==> config.mk <==
export PLATFORM = ihp-sg13g2
export DESIGN_NAME = pce_frame_capture
export DESIGN_NICKNAME = d
export VERILOG_FILES = /design/src/rtl/pce_capture_pkg.sv /design/src/rtl/capture_fifo.sv /design/src/rtl/pce_frame_capture.sv
export SDC_FILE = /design/constraint.sdc
export NUM_CORES = 1
export LEC_CHECK = 0
export ABC_CLOCK_PERIOD_IN_PS = 1600
export BUFFER_PORTS_ARGS = -buffer_cell sg13g2_buf_2
export CAP_MARGIN = 20
export CELL_PAD_IN_SITES_DETAIL_PLACEMENT = 2
export CELL_PAD_IN_SITES_GLOBAL_PLACEMENT = 2
export CORE_UTILIZATION = 42
export CTS_CLUSTER_DIAMETER = 120
export DETAILED_ROUTE_END_ITERATION = 7
export GPL_TIMING_DRIVEN = 0
export PLACE_DENSITY = 0.82
export SETUP_SLACK_MARGIN = 0.15
export SYNTH_ARGS = -nofsm -noshare
export SYNTH_HDL_FRONTEND = slang
export SYNTH_HIERARCHICAL = 1
export SYNTH_SLANG_ARGS = --single-unit
==> constraint.sdc <==
create_clock -name clock -period 1.6 [get_ports clock]
set_input_delay 0.32 -clock clock [delete_from_list [all_inputs] [get_ports clock]]
set_output_delay 0.32 -clock clock [all_outputs]
set_load 0.1 [all_outputs]
==> src/rtl/pce_capture_pkg.sv <==
// rtl/pce_capture_pkg.sv - shared types, FSM states and CRC helper for the PCE frame capture block
package pce_capture_pkg;

  typedef struct packed {
    logic [2:0] r;
    logic [2:0] g;
    logic [2:0] b;
  } rgb333_t;

  typedef enum logic [2:0] {
    S_IDLE  = 3'd0,
    S_VSKIP = 3'd1,
    S_HSKIP = 3'd2,
    S_CAPT  = 3'd3,
    S_HWAIT = 3'd4
  } capt_state_t;

  localparam logic [15:0] CRC16_POLY = 16'h1021;
  localparam logic [15:0] CRC16_INIT = 16'hFFFF;

  // One pixel zero-extended to 16 bits, shifted in MSB first.
  function automatic logic [15:0] crc16_pixel(input logic [15:0] crc, input rgb333_t px);
    logic [15:0] c;
    logic [15:0] w;
    c = crc;
    w = {7'b0, px};
    for (int i = 15; i >= 0; i--) begin
      if (c[15] ^ w[i]) c = {c[14:0], 1'b0} ^ CRC16_POLY;
      else              c = {c[14:0], 1'b0};
    end
    return c;
  endfunction

endpackage

==> src/rtl/capture_fifo.sv <==
// rtl/capture_fifo.sv - synchronous FIFO with full/empty flags for framebuffer writes
module capture_fifo #(
  parameter int WIDTH = 26,
  parameter int DEPTH = 8
) (
  input  logic             clock,
  input  logic             reset,
  input  logic             i_push,
  input  logic [WIDTH-1:0] i_data,
  input  logic             i_pop,
  output logic [WIDTH-1:0] o_data,
  output logic             o_full,
  output logic             o_empty,
  output logic             o_accept
);

  localparam int AW = $clog2(DEPTH);
  localparam logic [AW:0] FULL_CNT = DEPTH[AW:0];

  logic [WIDTH-1:0] r_mem [DEPTH];
  logic [AW-1:0]    r_wptr;
  logic [AW-1:0]    r_rptr;
  logic [AW:0]      r_count;
  logic             w_rd;
  logic             w_wr;

  assign o_empty  = (r_count == '0);
  assign o_full   = (r_count == FULL_CNT);
  assign w_rd     = i_pop & ~o_empty;
  // A pop frees a slot in the same cycle, so a full FIFO still accepts.
  assign w_wr     = i_push & (~o_full | w_rd);
  assign o_accept = w_wr;
  assign o_data   = r_mem[r_rptr];

  always_ff @(posedge clock) begin
    if (w_wr) r_mem[r_wptr] <= i_data;
  end

  always_ff @(posedge clock) begin
    if (reset) begin
      r_wptr  <= '0;
      r_rptr  <= '0;
      r_count <= '0;
    end else begin
      if (w_wr) r_wptr <= r_wptr + 1'b1;
      if (w_rd) r_rptr <= r_rptr + 1'b1;
      case ({w_wr, w_rd})
        2'b10:   r_count <= r_count + 1'b1;
        2'b01:   r_count <= r_count - 1'b1;
        default: r_count <= r_count;
      endcase
    end
  end

endmodule

==> src/rtl/pce_frame_capture.sv <==
// rtl/pce_frame_capture.sv - crops the VCE RGB333 stream into framebuffer writes
// Optional frame CRC output enabled by macro PCE_CAPTURE_CRC_EN.
module pce_frame_capture
  import pce_capture_pkg::*;
#(
  parameter int H_START    = 64,
  parameter int H_ACTIVE   = 256,
  parameter int V_START    = 20,
  parameter int V_ACTIVE   = 240,
  parameter int FB_STRIDE  = 256,
  parameter int FB_AW      = 17,
  parameter int FIFO_DEPTH = 8
) (
  input  logic             clock,
  input  logic             reset,
  input  logic             clock_en,
  input  logic [2:0]       VIDEO_R,
  input  logic [2:0]       VIDEO_G,
  input  logic [2:0]       VIDEO_B,
  input  logic             HSYNC_n,
  input  logic             VSYNC_n,
  output logic             fb_valid,
  input  logic             fb_ready,
  output logic [FB_AW-1:0] fb_addr,
  output logic [8:0]       fb_data,
  output logic             frame_done,
  output logic             frame_overflow,
  output logic             busy
`ifdef PCE_CAPTURE_CRC_EN
  ,
  output logic [15:0]      frame_crc
`endif
);

  localparam int CW = 16;
  localparam logic [CW-1:0]    LP_H_START  = CW'(H_START);
  localparam logic [CW-1:0]    LP_H_LAST   = CW'(H_ACTIVE - 1);
  localparam logic [CW-1:0]    LP_V_START  = CW'(V_START);
  localparam logic [CW-1:0]    LP_V_ACTIVE = CW'(V_ACTIVE);
  localparam logic [FB_AW-1:0] LP_STRIDE   = FB_AW'(FB_STRIDE);

  logic r_hs, r_hs_d, r_vs, r_vs_d;
  logic w_hfall, w_vfall;

  capt_state_t      r_state, w_state_nxt;
  logic [CW-1:0]    r_vline, w_vline_nxt;
  logic [CW-1:0]    r_hcnt, w_hcnt_nxt;
  logic [CW-1:0]    r_col, w_col_nxt;
  logic [CW-1:0]    r_line_cnt, w_line_nxt;
  logic [FB_AW-1:0] r_base_addr, w_base_nxt;
  logic             w_push;
  logic             w_frame_end;

  logic r_frame_done, r_frame_overflow, r_ovf_latch;

  rgb333_t              w_pix;
  logic [FB_AW-1:0]     w_pix_addr;
  logic [FB_AW+8:0]     w_head;
  logic                 w_full, w_empty, w_accept, w_drop;

  assign w_hfall    = r_hs_d & ~r_hs;
  assign w_vfall    = r_vs_d & ~r_vs;
  assign w_pix      = '{r: VIDEO_R, g: VIDEO_G, b: VIDEO_B};
  assign w_pix_addr = r_base_addr + FB_AW'(r_col);
  assign w_drop     = w_push & ~w_accept;

  always_ff @(posedge clock) begin
    if (reset) begin
      r_hs   <= 1'b1;
      r_hs_d <= 1'b1;
      r_vs   <= 1'b1;
      r_vs_d <= 1'b1;
    end else begin
      r_hs   <= HSYNC_n;
      r_hs_d <= r_hs;
      r_vs   <= VSYNC_n;
      r_vs_d <= r_vs;
    end
  end

  always_comb begin
    w_state_nxt = r_state;
    w_vline_nxt = r_vline;
    w_hcnt_nxt  = r_hcnt;
    w_col_nxt   = r_col;
    w_line_nxt  = r_line_cnt;
    w_base_nxt  = r_base_addr;
    w_push      = 1'b0;
    w_frame_end = 1'b0;
    if (w_vfall) begin
      w_frame_end = (r_state != S_IDLE);
      w_line_nxt  = '0;
      w_base_nxt  = '0;
      w_vline_nxt = '0;
      w_hcnt_nxt  = '0;
      w_col_nxt   = '0;
      w_state_nxt = (V_START == 0) ? S_HSKIP : S_VSKIP;
    end else begin
      case (r_state)
        S_IDLE: begin
          w_state_nxt = S_IDLE;
        end
        S_VSKIP: begin
          if (w_hfall) begin
            w_vline_nxt = r_vline + 1'b1;
            if (r_vline + 1'b1 == LP_V_START) begin
              w_state_nxt = S_HSKIP;
              w_col_nxt   = '0;
              w_hcnt_nxt  = '0;
            end
          end
        end
        S_HSKIP, S_CAPT, S_HWAIT: begin
          if (w_hfall) begin
            // Once the window is complete, further lines are ignored until vfall.
            if (r_line_cnt != LP_V_ACTIVE) begin
              w_line_nxt  = r_line_cnt + 1'b1;
              w_base_nxt  = r_base_addr + LP_STRIDE;
              w_col_nxt   = '0;
              w_hcnt_nxt  = '0;
              w_state_nxt = (r_line_cnt + 1'b1 == LP_V_ACTIVE) ? S_HWAIT : S_HSKIP;
            end
          end else if (clock_en) begin
            if (r_state == S_CAPT || (r_state == S_HSKIP && H_START == 0)) begin
              w_push      = 1'b1;
              w_col_nxt   = r_col + 1'b1;
              w_state_nxt = (r_col == LP_H_LAST) ? S_HWAIT : S_CAPT;
            end else if (r_state == S_HSKIP) begin
              w_hcnt_nxt = r_hcnt + 1'b1;
              if (r_hcnt + 1'b1 == LP_H_START) w_state_nxt = S_CAPT;
            end
          end
        end
        default: begin
          w_state_nxt = S_IDLE;
        end
      endcase
    end
  end

  always_ff @(posedge clock) begin
    if (reset) begin
      r_state          <= S_IDLE;
      r_vline          <= '0;
      r_hcnt           <= '0;
      r_col            <= '0;
      r_line_cnt       <= '0;
      r_base_addr      <= '0;
      r_frame_done     <= 1'b0;
      r_frame_overflow <= 1'b0;
      r_ovf_latch      <= 1'b0;
    end else begin
      r_state      <= w_state_nxt;
      r_vline      <= w_vline_nxt;
      r_hcnt       <= w_hcnt_nxt;
      r_col        <= w_col_nxt;
      r_line_cnt   <= w_line_nxt;
      r_base_addr  <= w_base_nxt;
      r_frame_done <= w_frame_end;
      // Pushes never happen on a vfall cycle, so no drop can race the latch clear.
      if (w_frame_end) begin
        r_frame_overflow <= r_ovf_latch;
        r_ovf_latch      <= 1'b0;
      end else if (w_drop) begin
        r_ovf_latch <= 1'b1;
      end
    end
  end

  capture_fifo #(
    .WIDTH (FB_AW + 9),
    .DEPTH (FIFO_DEPTH)
  ) u_fifo (
    .clock    (clock),
    .reset    (reset),
    .i_push   (w_push),
    .i_data   ({w_pix_addr, w_pix}),
    .i_pop    (fb_ready),
    .o_data   (w_head),
    .o_full   (w_full),
    .o_empty  (w_empty),
    .o_accept (w_accept)
  );

  assign fb_valid       = ~w_empty;
  assign fb_addr        = fb_valid ? w_head[FB_AW+8:9] : '0;
  assign fb_data        = fb_valid ? w_head[8:0] : '0;
  assign frame_done     = r_frame_done;
  assign frame_overflow = r_frame_overflow;
  assign busy           = (r_state != S_IDLE);

`ifdef PCE_CAPTURE_CRC_EN
  logic [15:0] r_crc_acc;
  logic [15:0] r_frame_crc;

  always_ff @(posedge clock) begin
    if (reset) begin
      r_crc_acc   <= CRC16_INIT;
      r_frame_crc <= '0;
    end else if (w_frame_end) begin
      r_frame_crc <= r_crc_acc;
      r_crc_acc   <= CRC16_INIT;
    end else if (w_accept) begin
      r_crc_acc <= crc16_pixel(r_crc_acc, w_pix);
    end
  end

  assign frame_crc = r_frame_crc;
`endif

endmodule

==> results of run 1 <==
[sequential cells by signal, summed over array words and instances (netlist names), 3 cells and up, named ones only]
name and count:
r_vline 16, r_col 16, r_line_cnt 16, u_fifo/r_wptr 3, u_fifo/r_count 4, u_fifo/r_mem 208, r_hcnt 16, r_base_addr 9
r_state 3, u_fifo/r_rptr 3
[where the power goes]
| part | switching [mW] | total, mW | internal [mW] |
|---|---|---|---|
| clock | 2.53 | 6.56 | 4.04 |
| sequential | 0.0189 | 10.3 | 10.3 |
| combinational | 0.369 | 0.676 | 0.306 |
| total | 2.91 | 17.6 | 14.7 |
[area by class of cell]
class	count	area [sq um]	share of cell area (%)
inverters	38	236	0.580
flip-flops and latches	304	14900	36.7
clock buffers	49	2030	4.98
repair buffers	273	6250	15.4
plain buffers	131	2810	6.90
tie cells	304	2210	5.42
multi-input cells	834	12200	30.1
[repair_timing]
| item | in CTS | in global routing |
|---|---|---|
| setup buffers | 124 | 57 |
| endpoints found under the hold margin | 0 | 0 |
| setup endpoints to repair | 320 | 318 |
| pin swaps | 72 | 40 |
| gates cloned | 0 | 0 |
| gates resized for setup | 424 | 113 |
[routing by layer]
metal	share of wire, %	vias to the layer above
Metal1	-	5850
Metal2	61	6211
Metal3	37	187
Metal4	2.0	2
Metal5	0.0074	-
[stage by stage]
stage / setup WS (ns) / TNS [ns] / cell area (sq um) / hold WS [ns] / cells
after floorplan: 0.0922 / 0 / 31500 / 0.264 / 1611
after global placement: -0.267 / -33.23 / 31800 / 0.291 / 1645
after detailed placement: -0.939 / -195.65 / 32200 / 0.296 / 1703
after CTS: -0.234 / -46.86 / 39000 / 0.137 / 1876
after global routing: -0.437 / -97.13 / 40700 / 0.117 / 1933
final: -0.324 / -63.04 / 40700 / 0.158 / 1933
[worst max path at each step]
| stage | end | startpoint | slack [ns] |
|---|---|---|---|
| after detailed placement | u_fifo/r_mem[7][10] | r_state[0] | -0.94 |
| after CTS | u_fifo/r_mem[0][19] | r_state[0] | -0.23 |
| final | u_fifo/r_mem[2][2] | r_state[0] | -0.32 |
| after global placement | u_fifo/r_mem[4][25] | r_col[9] | -0.27 |
| after floorplan | r_hcnt[6] | r_vline[1] | 0.09 |
| after global routing | u_fifo/r_mem[2][2] | r_state[0] | -0.44 |
==> run summary, run 1 <==
Status = finished, violations left
Violated checks = setup timing
CP Launch Type = flip-flop
Die height = 298 um
Slowest Stage Delay on Critical Path = 0.23 ns
Clock Sinks = 304
Largest net degree at the start of global routing = 9
DP HPWL = 40400 um
Max H-tree Level = 3
WL final = 81400 um
Warnings from Yosys = 4
Max_cap viols = 0
Port bufs = 34
DR pass1 iterations = 5
Top Usage Layer GRT = Metal2
Slew @ Worst Pin = 0.284 ns
CP Capture Type = flip-flop
Critical path cell sequence = buf_8 -> buf_16 -> nor2b_2 -> nand3_1 -> nor3_2 -> buf_8 -> buf_16 -> buf_8 -> nand2_2 -> nor4_2 -> buf_8 -> buf_8 -> buf_16 -> mux2_1
DR WL/cell = 42.1 um
Die area = 0.0890 sq mm
Metal4 routed WL = 1670 um
Worst path arrival time = 2.11 ns
Share of cells above drive strength 1 = 24.7%
Initial antenna violation count = 0
Buf+Inv Stages, Crit Path = 8
Std cell rows = 69
Clock buffer depth = 3
Final #Nets = 1948
WL Metal3 = 30000 um
Final setup fails = 301
Slowest CP cell = nor4_2
Synth Instances = 1309
Inserted Diodes = 0
Well Taps = 0
Tot Pwr = 17.6 mW
Starting Density = 42.5%
RSZ-0062 raised after global routing = yes
Metal3 Use GR = 13.9%
Metal2 wire length = 49700 um
Post-CTS Hold Buffers = 0
Hold depth = 2
Io pins = 45
First-pass GRT wire length = 107000 um
Min cycle time layout = 1.92 ns
Tightest Hold Check Type = in2reg
Worst-path clk slew = 0.03 ns
Reg2Reg Setup Slack = -0.32 ns
Antenna viol nets, final = 0
Hold Crit Endpoint = r_hs
DRC viols = 0
Max Fclk = 0.520 GHz
Commonest non-fill, non-tap cell in the layout = tiehi
Fillers = 3536
Gr usage total = 10.5%
TritonCTS clock tree = done
Via Count = 12.3k
Die X = 298 um
Min-delay src = HSYNC_n
Global route overflow = 0
Final Wtd Congestion = 0.451
Top delay family on crit path = buffers and inverters
Cell seen most often among critical-path stages = buf_8
Post-Syn Area per Cell = 22.2 sq um
PD cells = 432 mW/mm^2
Pins over their fanout limit = 0
Final Cycle Share = 120%
Final worst slack = -0.324 ns
WS Path Type = reg2reg
Final hold viol count = 0
Clock Latency Late Sink = 0.33 ns
CP Data Required Time = 1.79 ns
Cts bufs inserted = 47
Vias in the first global route = 12.9k
Number of cells on the critical path = 14
Synthesized area = 0.0291 sq mm
FF-to-FF Start = r_state[0]
DR iter-0 viols = 730
Slew headroom = 88.7%
Grt Metal2 use = 29.5%
Leak = 2140 nW
Metal4 Usage GRT = 0.264%
Area Overhead vs Synth = 39.7%
Util after Layout = 59.4%
Crit path max fanout = 6
Area of the core = 0.0685 sq mm
Via density = 6.34
FF-to-FF End = u_fifo/r_mem[2][2]
Commonest non-fill, non-tap cells in the layout = 304 x tiehi, 289 x dfrbpq_1, 232 x mux2_1
CTS root buf = buf_8
Setup Skew = 0.0178 ns
Reg2Reg Depth = 14
VDD IR max = 0.0176 V
Slew Viols, Final = 0
Note: power is estimated with default switching activity, not from simulation.
==> run 2, diff against run 1 <==
Settings changed: BUFFER_PORTS_ARGS -buffer_cell sg13g2_buf_2 to unset, DONT_BUFFER_PORTS set to 1, PLACE_DENSITY 0.82 to 0.81.
==> run summary, run 2 (synthesized netlist as in run 1, its figures left out) <==
Status = finished, violations left
Violated checks = setup timing
Register area = 0.0149 sq mm (about the same)
Starting Density = 42.5% (unchanged)
Clock buffer depth = 3 (unchanged)
Clock Sinks = 304 (unchanged)
Final hold viol count = 0 (unchanged)
Die area = 0.0890 sq mm (unchanged)
P_sw = 2.90 mW (-0.52%)
Antenna viol nets, final = 0 (unchanged)
CP Capture Type = flip-flop
Commonest non-fill, non-tap cell in the layout = tiehi
CTS root buf = buf_8
DRC viols = 0 (unchanged)
DR iter-0 viols = 756 (+3.6%)
Max reg flops = 208 (unchanged)
Share of total power in the clock network = 37.3% (about the same)
Setup_tns = -91.08 ns (-28.04 ns)
Share of cells above drive strength 1 = 23.2% (-1.5 points)
Commonest non-fill, non-tap cells in the layout = 304 x tiehi, 292 x dfrbpq_1, 231 x mux2_1
CP Launch Type = flip-flop
Slowest CP cell = dfrbpq_2
Seq pwr share = 58.9% (about the same)
VDD IR max = 0.00793 V (-55%)
Leak = 2160 nW (+1.1%)
WL final = 81200 um (-0.22%)
Placed insts = 1668 (-2.1%)
Inserted Diodes = 0 (unchanged)
Area Overhead vs Synth = 36.9%
Via density = 6.43 (+1.5%)
CP Data Required Time = 1.80 ns (about the same)
Gr usage total = 10.3% (-0.21 points)
Critical path startpoint = r_state[0]
Setup Skew = 0.0124 ns (-0.00533 ns)
Die X = 298 um (unchanged)
Metal4 Usage GRT = 0.0671% (-0.20 points)
Worst path arrival time = 2.43 ns (+0.32 ns)
Cts bufs inserted = 47 (unchanged)
Slew @ Worst Pin = 0.506 ns (+0.221 ns)
Global route overflow = 0 (unchanged)
RSZ-0062 raised after global routing = yes
WS Path Type = reg2reg
Sw Share = 16.5% (-0.063 points)
Slew Viols, Final = 0 (unchanged)
Slowest Stage Delay on Critical Path = 0.20 ns (-0.03 ns)
Reg2Reg Setup Slack = -0.63 ns (-0.30 ns)
DR pass1 iterations = 5 (unchanged)
Top Usage Layer GRT = Metal2
Internal power = 14.7 mW (about the same)
DR WL/cell = 42.3 um (+0.56%)
Tightest Hold Check Type = in2reg
Number of cells on the critical path = 21 (+7)
Reg with most FFs = u_fifo/r_mem
Min cycle time layout = 2.23 ns (+0.304 ns)
Std cell rows = 69 (unchanged)
Max H-tree Level = 3 (unchanged)
TritonCTS clock tree = done
Vias in the first global route = 12.7k (-1.4%)
Max Fclk = 0.449 GHz (-14%)
Die height = 298 um (unchanged)
DP HPWL = 40300 um (-0.35%)
Reg2Reg Depth = 21 (+7)
Fillers = 3605 (+2.0%)
Pins over their fanout limit = 0 (unchanged)
Via Count = 12.3k (+0.74%)
First-pass GRT wire length = 105000 um (-2.2%)
Io pins = 45 (unchanged)
Clock Latency Late Sink = 0.33 ns (about the same)
Worst-path clk slew = 0.03 ns (about the same)
Area of the core = 0.0685 sq mm (unchanged)
Top delay family on crit path = buffers and inverters
Largest net degree at the start of global routing = 9 (unchanged)
Port bufs = 0 (-100%)
Well Taps = 0 (unchanged)
Crit path max fanout = 4 (-2)
FF-to-FF Start = r_state[0]
CP Capture Point = r_ovf_latch
Final #Nets = 1933 (-0.77%)
Combinational power share = 3.8% (about the same)
Initial antenna violation count = 0 (unchanged)
Critical path cell sequence = buf_8 -> buf_16 -> nor2b_2 -> nand3_1 -> nor3_2 -> buf_1 -> buf_1 -> buf_1 -> buf_1 -> buf_1 -> buf_1 -> buf_1 -> buf_1 -> buf_1 -> buf_1 -> buf_1 -> buf_1 -> buf_1 -> buf_2 -> a21oi_2 -> nor3_2
PD cells = 441 mW/mm^2 (+1.9%)
Grt Metal2 use = 28.4% (-1.1 points)
Final setup fails = 295 (-2.0%)
FF-to-FF End = r_ovf_latch
Finished Layout Cells = 1918 (-0.78%)
Final worst slack = -0.628 ns (-0.304 ns)
Slew headroom = 79.8% (-8.8 points)
Buf+Inv Stages, Crit Path = 16 (+8)
Area taken by multi-input logic gates = 0.0123 sq mm (+0.16%)
Cell seen most often among critical-path stages = buf_1
Final Wtd Congestion = 0.451 (-0.11%)
Final Cycle Share = 139% (+19 points)
Metal3 Use GR = 14.2% (+0.30 points)
Max_cap viols = 0 (unchanged)
## run 2: cell count changes in the layout (fill, tap and decap cells not counted), moves of 3 or more
cell,previous run,this run
dfrbpq_2,15,12
buf_8,136,108
buf_4,38,41
buf_1,100,118
dfrbpq_1,289,292
buf_16,137,129
## run 2: power groups by stage
stage / clock network, mW / registers [mW] / logic [mW]
floorplan: 0 / 10.4 / 0.319
global placement: 0 / 10.4 / 0.382
detailed placement: 0 / 10.4 / 0.410
CTS: 6.41 / 10.3 / 0.528
global route: 6.85 / 10.3 / 0.711
finish: 6.55 / 10.4 / 0.666
## run 2: timing repair
action	in CTS	in global routing
pin swaps	60	59
setup endpoints to repair	322	319
resized for setup	326	154
hold buffers	0	0
setup buffers	111	90
## run 2: layer usage
metal / wire length (um) / share of wire, %
Metal2: 48700 / 60
Metal3: 30300 / 37
Metal4: 2210 / 2.7
Metal5: 0 / 0
## run 2: worst min path at each step
stage / cells after the start / to / start / slack [ns]
floorplan: 2 / r_ovf_latch / r_ovf_latch / 0.26
CTS: 1 / r_vs / VSYNC_n / 0.07
global placement: 2 / frame_overflow / r_ovf_latch / 0.29
detailed placement: 1 / r_vs_d / r_vs / 0.30
global route: 1 / r_vs / VSYNC_n / 0.04
finish: 1 / r_vs / VSYNC_n / 0.09
## run 2: stage by stage
step                      cell area [sq um]  hold WS [ns]  utilization [%]  power [mW]  setup slack [ns]
final                                 39900        0.0946             58.2        17.6            -0.628
after global routing                  39900        0.0447             58.2        17.9            -0.697
after CTS                             37700        0.0686             55.0        17.3            -0.308
after detailed placement              31900         0.303             46.6        10.8            -0.963
after global placement                31500         0.290             46.0        10.8            -0.258
after floorplan                       31500         0.264                -        10.7            0.0922
## run 2: layout make-up
type / count / share of cell area (%)
Multi-Input combinational cell: 834 / 30.7
Sequential cell: 304 / 37.4
Tie cell: 304 / 5.54
Clock buffer: 49 / 5.09
Timing Repair Buffer: 258 / 13.5
Buffer: 131 / 7.06
Inverter: 38 / 0.624
==> run 3, diff against run 2 <==
Settings changed: ABC_AREA set to 1, CORE_UTILIZATION 42 to 38, PLACE_DENSITY 0.81 to 0.8.
==> run summary, run 3 <==
CP Data Required Time = 1.76 ns (-0.04 ns)
Share of cells above drive strength 1 = 31.5% (+8.3 points)
Slew headroom = 78.4% (-1.4 points)
Final Wtd Congestion = 0.468 (+3.9%)
Leak = 2410 nW (+12%)
Slowest CP cell = dfrbpq_2
PD cells = 628 mW/mm^2 (+43%)
Pins over their fanout limit = 0 (unchanged)
Vias in the first global route = 15.8k (+24%)
Min cycle time layout = 3.22 ns (+0.994 ns)
Synth Register Bits = 304
Via Count = 16.8k (+36%)
Tightest Hold Check Type = in2reg
Gr usage total = 12.6% (+2.3 points)
Max_cap viols = 0 (unchanged)
DR WL/cell = 45.8 um (+8.2%)
Reg2Reg Depth = 30 (+43%)
Die X = 310 um (+4.0%)
Count leader, synth = dfrbpq_1
Setup_tns = -362.57 ns (-271.50 ns)
Slew @ Worst Pin = 0.542 ns (+0.0357 ns)
Area Overhead vs Synth = 48.1%
Die area = 0.0963 sq mm (+8.2%)
Area contributors post-synth = dfrbpq_1 52%, o21ai_1 7.7%, a21oi_1 6.3%, nand2_1 5.6%, nor2_1 4.5%
Port bufs = 0 (unchanged)
Fillers = 4290 (+19%)
Largest net degree at the start of global routing = 9 (unchanged)
DR iter-0 viols = 1568 (+110%)
DRC viols = 0 (unchanged)
Hold_ws = 0.0525 ns (-0.0421 ns)
Max reg flops = 208 (unchanged)
FF-to-FF End = u_fifo/r_mem[4][24]
Violated checks = setup timing
First-pass GRT wire length = 136000 um (+30%)
Max H-tree Level = 3 (unchanged)
Final worst slack = -1.62 ns (-0.994 ns)
Setup Skew = 0.0154 ns (+0.00294 ns)
CTS root buf = buf_8
Crit path max fanout = 7 (+3)
Top-area cell type share of the netlist area = 51.7%
Clock Sinks = 304 (unchanged)
Global route overflow = 0 (unchanged)
Main flop type after synthesis = dfrbpq_1
Area of the core = 0.0749 sq mm (+9.3%)
Max Fclk = 0.310 GHz (-31%)
RSZ-0062 raised after global routing = yes
Synth cell count leaders = 304 x dfrbpq_1, 246 x o21ai_1, 224 x nand2_1, 222 x inv_1, 199 x a21oi_1
Reg2Reg Setup Slack = -1.62 ns (-0.99 ns)
Hold Crit Endpoint = frame_done
Worst-path clk slew = 0.03 ns (about the same)
DR pass1 iterations = 5 (unchanged)
Slowest Stage Delay on Critical Path = 0.19 ns (about the same)
Warnings from Yosys = 4 (unchanged)
Reg with most FFs = u_fifo/r_mem
Final #Nets = 2521 (+30%)
Status = finished, violations left
Final hold viol count = 0 (unchanged)
Yosys top cell by area = dfrbpq_1
Post-Syn Area per Cell = 15.6 sq um (-30%)
TritonCTS clock tree = done
Synth Instances = 1845 (+41%)
Yosys cell types = 32
DP HPWL = 58500 um (+45%)
Clock buffer depth = 3 (unchanged)
Final setup fails = 279 (-5.4%)
Post-CTS Hold Buffers = 0 (unchanged)
Die height = 310 um (+4.0%)
Antenna viol nets, final = 0 (unchanged)
Io pins = 45 (unchanged)
Tot Pwr = 26.8 mW (+53%)
FF-to-FF Start = r_vline[4]
Well Taps = 0 (unchanged)
Std cell rows = 72 (+4.3%)
VDD IR max = 0.0225 V (+180%)
Clock Latency Late Sink = 0.34 ns (about the same)
Sequential area share after synthesis = 51.7%
Starting Density = 38.5% (-4.0 points)
Util after Layout = 57.0% (-1.2 points)
CP Capture Type = flip-flop
WS Path Type = reg2reg
Cts bufs inserted = 47 (unchanged)
Worst path arrival time = 3.38 ns (+0.95 ns)
Synthesized area = 0.0288 sq mm (-1.1%)
Commonest non-fill, non-tap cells in the layout = 304 x tiehi, 284 x dfrbpq_1, 246 x o21ai_1
Inserted Diodes = 0 (unchanged)
Min-delay src = reset
WL final = 115000 um (+41%)
Slew Viols, Final = 0 (unchanged)
Final Cycle Share = 201% (+62 points)
Commonest non-fill, non-tap cell in the layout = tiehi
Via density = 6.69 (+4.0%)
Hold depth = 1 (unchanged)
Initial antenna violation count = 1 (+1)
CP Launch Type = flip-flop
-- run 3: cell count changes in the layout (fill, tap and decap cells not counted), sizes merged, moves of 52 or more --
cell,before,now
o21ai,19,246
nand2,61,283
a21oi,43,201
inv,38,225
mux2,238,0
mux4,52,0
nor2,74,186
a22oi,1,61
-- run 3: how the worst max path moves through the flow --
stage | slack, ns | from | cells past startpoint | end
3_5_place_dp | -2.08 | r_vline[0] | 23 | u_fifo/r_mem[1][9]
2_1_floorplan | -0.67 | r_vline[4] | 21 | u_fifo/r_mem[7][25]
6_report | -1.62 | r_vline[4] | 30 | u_fifo/r_mem[4][24]
3_3_place_gp | -1.36 | r_vline[0] | 21 | u_fifo/r_mem[1][9]
4_1_cts | -1.27 | r_vline[2] | 25 | u_fifo/r_mem[4][22]
5_1_grt | -1.93 | r_vline[3] | 30 | u_fifo/r_mem[4][24]
-- run 3: cell type report --
cell class,count,area (sq um),share of cell area [%]
Sequential cell,304,14900,35.0
Multi-Input combinational cell,1201,12200,28.6
Timing Repair Buffer,310,6680,15.6
Buffer,113,3320,7.78
Tie cell,304,2210,5.17
Clock buffer,49,2030,4.75
Inverter,225,1310,3.08
-- run 3: metrics by stage --
stage               std cells  setup slack (ns)  instance area, sq um
global placement         2147             -1.36                 31500
CTS                      2383             -1.27                 39500
finish                   2506             -1.62                 42700
detailed placement       2244             -2.08                 32200
floorplan                2147            -0.669                 31500
global route             2506             -1.93                 42700
-- run 3: cells by family (layout without fill, tap and decap cells) --
kind of cell	after synthesis	in the layout	share of synthesized area, %
AO/OA/AOI/OAI	508	508	16.4
XOR/XNOR	37	37	1.86
buffers and inverters	338	697	10.9
flip-flops	304	304	51.7
other	2	304	0.0504
AND/OR/NAND/NOR	656	656	19.0
-- run 3: timing repair --
item	in CTS	in global routing
setup endpoints to repair	308	313
pin swaps	95	108
setup buffers	90	123
gates resized for setup	579	278
-- run 3: power by group --
| part | switching, mW | internal (mW) |
|---|---|---|
| clock | 2.64 | 4.04 |
| sequential | 0.373 | 11.0 |
| combinational | 5.63 | 3.11 |
-- run 3: critical path: cells and delay by family (launching register included) --
family	cells	cell delay (ns)
AO/OA/AOI/OAI	2	0.25
buffers and inverters	11	1.02
flip-flops	1	0.19
AND/OR/NAND/NOR	17	1.56
-- run 3: per-layer routing --
layer | wire length [um] | track usage, % | up-vias | part of all wire (%)
Metal1 | - | - | 7278 | -
Metal2 | 61300 | 33.0 | 8590 | 53
Metal3 | 43300 | 18.2 | 894 | 38
Metal4 | 10100 | 1.00 | 14 | 8.8
Metal5 | 92 | 0 | - | 0.080
